`src/rtl/seg_pkg.sv`:
```
// Shared constants for the 7-segment scan driver: hex glyph table and output polarities.
// Everything driving the display pins is active-low.
package seg_pkg;

  typedef logic [6:0] seg_t;

  localparam seg_t SEG_OFF = 7'b1111111;

  localparam logic AN_ON  = 1'b0;
  localparam logic AN_OFF = 1'b1;
  localparam logic DP_ON  = 1'b0;
  localparam logic DP_OFF = 1'b1;

  // Segment order is {g,f,e,d,c,b,a}; a zero lights the segment.
  localparam seg_t HEX_SEG [0:15] = '{
    7'b1000000, 7'b1111001, 7'b0100100, 7'b0110000,
    7'b0011001, 7'b0010010, 7'b0000010, 7'b1111000,
    7'b0000000, 7'b0010000, 7'b0001000, 7'b0000011,
    7'b1000110, 7'b0100001, 7'b0000110, 7'b0001110
  };

  function automatic seg_t hex_seg(input logic [3:0] nibble);
    return HEX_SEG[nibble];
  endfunction

endpackage

```
`src/rtl/hex_to_seg7.sv`:
```
// Combinational hex nibble to active-low 7-segment glyph decoder.
// Zero latency; no flow control.
module hex_to_seg7
  import seg_pkg::*;
(
  input  logic [3:0] nibble,
  output logic [6:0] seg
);

  assign seg = hex_seg(nibble);

endmodule

```
`src/rtl/seg_scan_driver.sv`:
```
// Time-multiplexed hex 7-segment driver with per-slot anode blanking and per-frame input snapshot.
// Outputs registered one cycle after the selecting state; SEG_LZB_EN enables leading-zero blanking.
module seg_scan_driver
  import seg_pkg::*;
#(
  parameter int DIGITS       = 4,
  parameter int SCAN_DIV     = 100000,
  parameter int BLANK_CYCLES = 1000
) (
  input  logic                  clk,
  input  logic                  rst,
  input  logic [4*DIGITS-1:0]   value,
  input  logic [DIGITS-1:0]     dp_in,
  output logic [6:0]            seg,
  output logic                  dp,
  output logic [DIGITS-1:0]     an,
  output logic                  frame_start
);

  localparam int PW = (SCAN_DIV > 1) ? $clog2(SCAN_DIV) : 1;
  localparam int IW = (DIGITS > 1) ? $clog2(DIGITS) : 1;
  localparam int BW = (BLANK_CYCLES > 0) ? $clog2(BLANK_CYCLES + 1) : 1;

  logic [PW-1:0]         presc;
  logic [IW-1:0]         idx;
  logic [BW-1:0]         blank_cnt;
  logic [4*DIGITS-1:0]   shadow_val;
  logic [DIGITS-1:0]     shadow_dp;

  logic                  tick;
  logic                  wrap;
  logic [3:0]            nibble;
  logic                  dp_sel;
  logic [6:0]            seg_dec;
  logic [6:0]            seg_nxt;
  logic [DIGITS-1:0]     an_nxt;

  assign tick = (presc == PW'(SCAN_DIV - 1));
  assign wrap = tick && (idx == IW'(DIGITS - 1));

  always_ff @(posedge clk) begin
    if (rst) begin
      presc       <= '0;
      idx         <= '0;
      blank_cnt   <= BW'(BLANK_CYCLES);
      shadow_val  <= '0;
      shadow_dp   <= '0;
      frame_start <= 1'b0;
    end else begin
      if (tick) begin
        presc     <= '0;
        idx       <= wrap ? '0 : idx + 1'b1;
        blank_cnt <= BW'(BLANK_CYCLES);
      end else begin
        presc <= presc + 1'b1;
        if (blank_cnt != '0) begin
          blank_cnt <= blank_cnt - 1'b1;
        end
      end
      // The snapshot only moves at frame wrap so a mid-frame count change cannot tear the display.
      if (wrap) begin
        shadow_val <= value;
        shadow_dp  <= dp_in;
      end
      frame_start <= wrap;
    end
  end

  always_comb begin
    nibble = '0;
    dp_sel = 1'b0;
    an_nxt = {DIGITS{AN_OFF}};
    for (int i = 0; i < DIGITS; i++) begin
      if (idx == IW'(i)) begin
        nibble = shadow_val[4*i +: 4];
        dp_sel = shadow_dp[i];
        if (blank_cnt == '0) begin
          an_nxt[i] = AN_ON;
        end
      end
    end
  end

  hex_to_seg7 u_dec (
    .nibble (nibble),
    .seg    (seg_dec)
  );

`ifdef SEG_LZB_EN
  logic [DIGITS-1:0] lz_show;

  // A digit is shown if it or any more significant nibble is nonzero; digit 0 always shows.
  always_comb begin
    logic seen;
    seen    = 1'b0;
    lz_show = '0;
    for (int i = DIGITS - 1; i >= 0; i--) begin
      seen       = seen | (shadow_val[4*i +: 4] != 4'h0);
      lz_show[i] = seen || (i == 0);
    end
  end

  always_comb begin
    seg_nxt = SEG_OFF;
    for (int i = 0; i < DIGITS; i++) begin
      if (idx == IW'(i) && lz_show[i]) begin
        seg_nxt = seg_dec;
      end
    end
  end
`else
  assign seg_nxt = seg_dec;
`endif

  always_ff @(posedge clk) begin
    if (rst) begin
      an  <= {DIGITS{AN_OFF}};
      seg <= SEG_OFF;
      dp  <= DP_OFF;
    end else begin
      an  <= an_nxt;
      seg <= seg_nxt;
      dp  <= dp_sel ? DP_ON : DP_OFF;
    end
  end

endmodule
```
`config.mk`:
```
export PLATFORM = ihp-sg13g2
export DESIGN_NAME = seg_scan_driver
export DESIGN_NICKNAME = d
export VERILOG_FILES = /design/src/rtl/seg_pkg.sv /design/src/rtl/hex_to_seg7.sv /design/src/rtl/seg_scan_driver.sv
export SDC_FILE = /design/constraint.sdc
export NUM_CORES = 1
export LEC_CHECK = 0
export ABC_CLOCK_PERIOD_IN_PS = 1950
export CAP_MARGIN = 25
export CELL_PAD_IN_SITES_DETAIL_PLACEMENT = 2
export CELL_PAD_IN_SITES_GLOBAL_PLACEMENT = 2
export CORE_MARGIN = 22
export CORE_UTILIZATION = 45
export CTS_BUF_LIST = sg13g2_buf_2 sg13g2_buf_4 sg13g2_buf_8
export DETAILED_ROUTE_END_ITERATION = 16
export DONT_BUFFER_PORTS = 1
export GPL_ROUTABILITY_DRIVEN = 1
export HOLD_SLACK_MARGIN = 0.03
export PLACE_DENSITY = 0.85
export SETUP_SLACK_MARGIN = 0.5
export SLEW_MARGIN = 0
export SYNTH_ARGS = -nofsm -noshare
export SYNTH_HDL_FRONTEND = slang
export SYNTH_HIERARCHICAL = 1
export SYNTH_SLANG_ARGS = --single-unit
```
`constraint.sdc`:
```
create_clock -name clk -period 1.95 [get_ports clk]
set_input_delay 0.0975 -clock clk [delete_from_list [all_inputs] [get_ports clk]]
set_output_delay 0.0975 -clock clk [all_outputs]
set_load 0.005 [all_outputs]
```
==> reports/metrics.yaml, run 1 <==
ir_worst_vdd_mv: 6.875
antenna_found_initial: 0
utilization: 0.5636
grt_max_degree: 40
grt_first_pass_wirelength_um: 20200
final_cell_mix: "tiehi, dfrbpq_1, buf_1"
yosysWarnings: 4
tightest_slew_ns: 0.3429
nets: 460
grt_pass1_vias: 2906
combPwrFrac: 0.031
seq_area_frac_synth: 0.5218
avgSynthCellArea_um2: 18.13
fin_setup_tns_ns: 0
regArea_um2: 3041
port-buffer-count: 0
grtUsageTotal: 0.07459
die-area_um2: 24880
drt_iter0_drc: 188
clk_latency_ns: 0.33
drv_slew: 0
leakagePower_nw: 368.7
cts_buffer_depth: 2
root_buffer: "buf_4"
path_clk_slew_ns: 0.03
rr_worst_depth: 6
die_x_um: 157.7
intPower_w: 0.002368
drtAntennaViolNets: 0
switching_share: 0.1554
p_clk_frac: 0.354
status: "complete, but fails checks"
grt_overflow: 0
multi_input_area_um2: 2420
power_density_nw_per_um2: 400.7
netSwitchingPower_w: 0.0004358
power_frac_seq: 0.615
cts_max_level: 4
cts_tree: "done"
vias: 2760
crit_path_start_kind: "flip-flop"
drv_fanout: 1
post-route-drc-count: 0
cap_viol_max_count: 0
cp.arrival_ns: 1.70
final_common_cell: "tiehi"
finalHoldViolations: 0
fin_crit_sh: 0.7738
gp_congestion: 0.4926
hp-class: "primary input to flip-flop"
slew_headroom: 0.8633
hold_depth: 3
initial_core_util: 0.4687
io_pins: 35
dp_hpwl_um: 8316
finClkSkew_ns: 0.005491
avgViaCountPerCell: 6.301
critical_path_class: "flip-flop to flip-flop"
cts_buffers: 17
fin_crit_ns: 1.509
synthesis.instances: 321
cp-end-kind: "flip-flop"
syn_area_um2: 5821
failed_checks: "fanout limit"
chipHeight_um: 157.7
fmax_ghz: 0.6628
detail_route.first_pass.iterations: 4
synth_seq_cells: 62
ys_types: 32
taps: 0
rows: 29
numClockSinks: 62
coreArea_um2: 12420
antenna_cells: 0
holdWs_ns: 0.2688
drive_gt1_frac: 0.07534
nFillCells: 735
crit_fanout: 8
wl_per_cell_um: 31.11
setup_viol: 0
required_ns: 2.14
drt_wl_total_um: 13620
syn_to_final_growth_pct: 20.23
rsz0062_at_grt: "no"
through the flow:
stage	cells	area [um2]	setup WS (ns)	total power (W)
4_1_cts	422	6857	0.5007	0.002801
5_1_grt	438	6998	0.3441	0.002881
3_5_place_dp	380	6082	0.4401	0.001785
6_report	438	6998	0.4412	0.002804
2_1_floorplan	382	6263	0.6781	0.001781
3_3_place_gp	380	6082	0.5326	0.001781
path summary, 6_finish.rpt:
| kind | from | slack [ns] | to |
|---|---|---|---|
| worst max-delay path | presc[8] | 0.44 | shadow_dp[1] |
| worst min-delay path | value[1] | 0.27 | shadow_val[1] |
| worst max register to register | presc[8] | 0.44 | shadow_dp[1] |
| worst min register to register | shadow_val[1] | 0.32 | shadow_val[1] |
layer usage:
metal / up-vias / track usage / routed length (um)
Metal1: 1377 / - / -
Metal2: 1327 / 0.2107 / 8012
Metal3: 54 / 0.1003 / 5209
Metal4: 2 / 0.001318 / 401
Metal5: - / 0 / 0
sequential cells by signal, summed over array words and instances, names as in the netlist, 2 cells and up:
register    cells
idx             2
an              4
presc          17
seg             7
shadow_dp       4
shadow_val     16
blank_cnt      10
worst max-delay path, cell delays in order, from the launching register on:
cell and delay (ns):
dfrbpq_1 0.23, nand3b_1 0.25, nor4_2 0.24, buf_1 0.13, buf_1 0.18, nand4_1 0.20
a21oi_1 0.14
timing repair:
item | in CTS | in global routing
gates cloned | 0 | 0
resized for setup | 2 | 9
endpoints found under the setup margin | 35 | 42
pin swaps | 2 | 7
hold endpoints to repair | 44 | 0
setup buffers | 2 | 10
hold buffers | 21 | 0
Yosys cell counts:
master,n,share of area
a21o_1,6,0.013
a21oi_1,27,0.042
a22oi_1,1,0.0019
and2_1,5,0.0078
and4_1,1,0.0025
buf_1,12,0.015
buf_16,2,0.016
buf_2,3,0.0047
buf_4,5,0.012
buf_8,3,0.012
dfrbpq_1,62,0.52
inv_1,6,0.0056
mux2_1,1,0.0031
mux4_1,5,0.033
nand2_1,15,0.019
nand2b_1,6,0.0094
nand3_1,19,0.030
nand3b_1,5,0.011
nand4_1,26,0.049
nor2_1,25,0.031
nor2b_1,4,0.0062
nor2b_2,2,0.0044
nor3_1,8,0.012
nor4_1,8,0.015
nor4_2,2,0.0075
o21ai_1,31,0.048
or2_1,9,0.014
or3_1,1,0.0022
or4_1,2,0.0050
tiehi,1,0.0012
xnor2_1,12,0.030
xor2_1,6,0.015
power groups by stage:
stage	logic, W	registers [W]	clock network [W]
after floorplan	0.0000467	0.00173	0
after global placement	0.0000431	0.00174	0
after detailed placement	0.0000457	0.00174	0
after CTS	0.0000791	0.00172	0.000998
after global routing	0.0000978	0.00173	0.00106
final	0.0000870	0.00172	0.000993
layout make-up:
class                           count  area share
Tie cell                           62     0.06430
Sequential cell                    62      0.4345
Clock buffer                       17     0.05600
Clock inverter                      2    0.001556
Timing Repair Buffer               62     0.09308
Inverter                            6    0.004667
Multi-Input combinational cell    227      0.3459
logic make-up after synthesis:
group,share of synthesized area
flip-flops,0.5218
other,0.001247
multiplexers,0.03585
buffers and inverters,0.06546
AND/OR/NAND/NOR,0.2254
XOR/XNOR,0.04489
AO/OA/AOI/OAI,0.1054
Power figures use the tool's default switching activity.
==> run 2, diff against run 1 <==
--- a/config.mk
+++ b/config.mk
@@ -5,18 +5,18 @@
 export SDC_FILE = /design/constraint.sdc
 export NUM_CORES = 1
 export LEC_CHECK = 0
-export ABC_CLOCK_PERIOD_IN_PS = 1950
+export ABC_CLOCK_PERIOD_IN_PS = 1200
 export CAP_MARGIN = 25
 export CELL_PAD_IN_SITES_DETAIL_PLACEMENT = 2
 export CELL_PAD_IN_SITES_GLOBAL_PLACEMENT = 2
 export CORE_MARGIN = 22
-export CORE_UTILIZATION = 45
+export CORE_UTILIZATION = 40
 export CTS_BUF_LIST = sg13g2_buf_2 sg13g2_buf_4 sg13g2_buf_8
 export DETAILED_ROUTE_END_ITERATION = 16
 export DONT_BUFFER_PORTS = 1
 export GPL_ROUTABILITY_DRIVEN = 1
 export HOLD_SLACK_MARGIN = 0.03
-export PLACE_DENSITY = 0.85
+export PLACE_DENSITY = 0.8
 export SETUP_SLACK_MARGIN = 0.5
 export SLEW_MARGIN = 0
 export SYNTH_ARGS = -nofsm -noshare
==> constraint.sdc (replaced) <==
create_clock -name clk -period 1.2 [get_ports clk]
set_input_delay 0.06 -clock clk [delete_from_list [all_inputs] [get_ports clk]]
set_output_delay 0.06 -clock clk [all_outputs]
set_load 0.005 [all_outputs]
==> run 2 against run 1 <==
Net effect:
- the flow finishes with violations (hold timing, fanout limit, setup timing)
- clock power up 97%
- non-clock buffer count up 46
- final cell count increased by 13%
- routed wire length grew 38%
- sequential power grew 63%
- flip-flop and latch count stayed put
- first-iteration DRC count is 48% higher
- setup slack worse by 0.63 ns
- global-route usage grew 0.55 points
- fmax increased by 8.4%
- largest power group unchanged
==> reports/metrics.yaml, run 2 (same netlist as run 1, synthesis figures left out) <==
switching_share: 0.1737  # was 0.1554
fin_crit_ns: 1.392  # was 1.509 ns
combPwrFrac: 0.026  # was 0.031
die_x_um: 164.6  # was 157.7 um
avgViaCountPerCell: 6.529  # was 6.301
critical_path.max_stage_delay_ns: 0.19  # was 0.25 ns
failed_checks: "hold timing, fanout limit, setup timing"  # was fanout limit
initial_core_util: 0.4123  # was 0.4687
intPower_w: 0.004040  # was 0.002368 W
critical_path_class: "flip-flop to flip-flop"  # unchanged
cp.arrival_ns: 1.58  # was 1.70 ns
fin_setup_tns_ns: -4.630  # was 0 ns
slew_headroom: 0.8980  # was 0.8633
antenna_cells: 0  # unchanged
rows: 31  # was 29
clk_latency_ns: 0.34  # was 0.33 ns
cts_buffer_depth: 2  # unchanged
drt_iter0_drc: 279  # was 188
setup_viol: 53  # was 0
cp-end-kind: "flip-flop"  # unchanged
crit_path_start_kind: "flip-flop"  # unchanged
path_clk_slew_ns: 0.04  # was 0.03 ns
taps: 0  # unchanged
grt_first_pass_wirelength_um: 23400  # was 20200 um
drive_gt1_frac: 0.2857  # was 0.07534
port-buffer-count: 0  # unchanged
drv_slew: 0  # unchanged
grt_overflow: 0  # unchanged
holdWs_ns: -0.2133  # was 0.2688 ns
cts_max_level: 4  # unchanged
status: "complete, but fails checks"  # unchanged
cts_tree: "done"  # unchanged
chipHeight_um: 164.6  # was 157.7 um
detail_route.first_pass.iterations: 4  # unchanged
hp-class: "primary input to flip-flop"  # unchanged
finalHoldViolations: 43  # was 0
crit_path_top_delay_cell: "dfrbpq_2"  # was nand3b_1
wl_per_cell_um: 37.90  # was 31.11 um
die-area_um2: 27100  # was 24880 um2
regMostFlops: "presc"  # unchanged
dr_wl_metal3_um: 6738  # was 5209 um
syn_to_final_growth_pct: 35.66  # was 20.23%
numClockSinks: 62  # unchanged
final_cell_mix: "tiehi, buf_1, dfrbpq_1"  # was tiehi, dfrbpq_1, buf_1
crit_fanout: 4  # was 8
io_pins: 35  # unchanged
ir_worst_vdd_mv: 17.50  # was 6.875 mV
drt_wl_total_um: 18830  # was 13620 um
rsz0062_at_grt: "yes"  # was no
fmax_ghz: 0.7186  # was 0.6628 GHz
post-place-ws_ns: -0.1047  # was 0.4401 ns
grt_pass1_vias: 3149  # was 2906
tightest_slew_ns: 0.2557  # was 0.3429 ns
worst_slack_ns: -0.1916  # was 0.4412 ns
power_density_nw_per_um2: 619.3  # was 400.7 nW/um2
required_ns: 1.39  # was 2.14 ns
final_common_cell: "tiehi"  # unchanged
antenna_found_initial: 0  # unchanged
root_buffer: "buf_4"  # unchanged
vias: 3245  # was 2760
cap_viol_max_count: 0  # unchanged
gp_congestion: 0.4906  # was 0.4926
coreArea_um2: 14120  # was 12420 um2
grtUsageTotal: 0.08008  # was 0.07459
dp_hpwl_um: 8859  # was 8316 um
critical_path.top_delay_family: "buffers and inverters"  # was simple AND/OR/NAND/NOR gates
drtAntennaViolNets: 0  # unchanged
cp.buffers_inverters: 5  # was 2
reg_top3: "presc: 17 flops, shadow_val: 16 flops, blank_cnt: 10 flops"  # unchanged
drv_fanout: 1  # unchanged
nets: 506  # was 460
fin_crit_sh: 1.160  # was 0.7738
cts_buffers: 17  # unchanged
wirelength_metal2_um: 10890  # was 8012 um
metal4WireLength_um: 1176  # was 401 um
largest_register_ffs: 17  # unchanged
finClkSkew_ns: 0.009672  # was 0.005491 ns
worstPathCellList: "nand4_1, buf_2, buf_4, nor4_2, buf_4, buf_8, buf_2, nand3b_1, a21oi_1"  # was nand3b_1, nor4_2, buf_1, buf_1, nand4_1, a21oi_1
leakagePower_nw: 434.9  # was 368.7 nW
post-route-drc-count: 0  # unchanged
netSwitchingPower_w: 0.0008494  # was 0.0004358 W
p_clk_frac: 0.401  # was 0.354
grt_max_degree: 40  # unchanged
power_frac_seq: 0.573  # was 0.615
[run 2: cell types whose count changed in the layout (fill, tap and decap cells not counted), sizes merged]
cell	previous run	this run
buf	58	136
dlygate4sd3	21	2
[run 2: through the flow]
stage | area, um2 | util | hold slack, ns | power [W] | instances
3_5_place_dp | 6525 | 0.4622 | 0.1512 | 0.002921 | 414
3_3_place_gp | 6525 | 0.4622 | 0.1449 | 0.002914 | 414
5_1_grt | 7896 | 0.5593 | -0.2184 | 0.005007 | 497
2_1_floorplan | 6459 | - | 0.1714 | 0.002909 | 382
4_1_cts | 7523 | 0.5328 | -0.2037 | 0.004809 | 476
6_report | 7896 | 0.5593 | -0.2133 | 0.004890 | 497
[run 2: power by group through the flow]
| stage | Sequential [W] | Clock [W] | Combinational [W] |
|---|---|---|---|
| after global routing | 0.00280 | 0.00207 | 0.000141 |
| after global placement | 0.00282 | 0 | 0.0000896 |
| after floorplan | 0.00282 | 0 | 0.0000866 |
| final | 0.00280 | 0.00196 | 0.000128 |
| after CTS | 0.00280 | 0.00191 | 0.000102 |
| after detailed placement | 0.00283 | 0 | 0.0000945 |
[run 2: layout make-up]
| class | count | area [um2] |
|---|---|---|
| Sequential cell | 62 | 3061 |
| Fill cell | 831 | 6222 |
| Multi-Input combinational cell | 227 | 2613 |
| Timing Repair Buffer | 108 | 1217 |
| Tie cell | 62 | 450.0 |
| Inverter | 6 | 34.47 |
| Clock buffer | 30 | 509.8 |
| Clock inverter | 2 | 10.89 |
[run 2: repair_timing]
item / CTS / global route
gates resized for setup: 48 / 31
pin swaps: 27 / 52
setup endpoints to repair: 62 / 62
hold endpoints to repair: 45 / 45
setup buffers: 30 / 19
[run 2: worst paths after layout]
check / startpoint / endpoint / slack [ns] / cells past startpoint
worst max-delay path: presc[3] / idx[0] / -0.19 / 9
worst min-delay path: rst / presc[3] / -0.21 / 1
worst max register to register: presc[3] / idx[0] / -0.19 / 9
worst min register to register: shadow_val[6] / shadow_val[6] / 0.33 / 2
[run 2: metal layers]
layer   up-vias  part of all wire  GRT usage
Metal3      148              0.36     0.1048
Metal4        3             0.062   0.004284
Metal5        -            0.0017          0
Metal1     1486                 -          -
Metal2     1608              0.58     0.2269
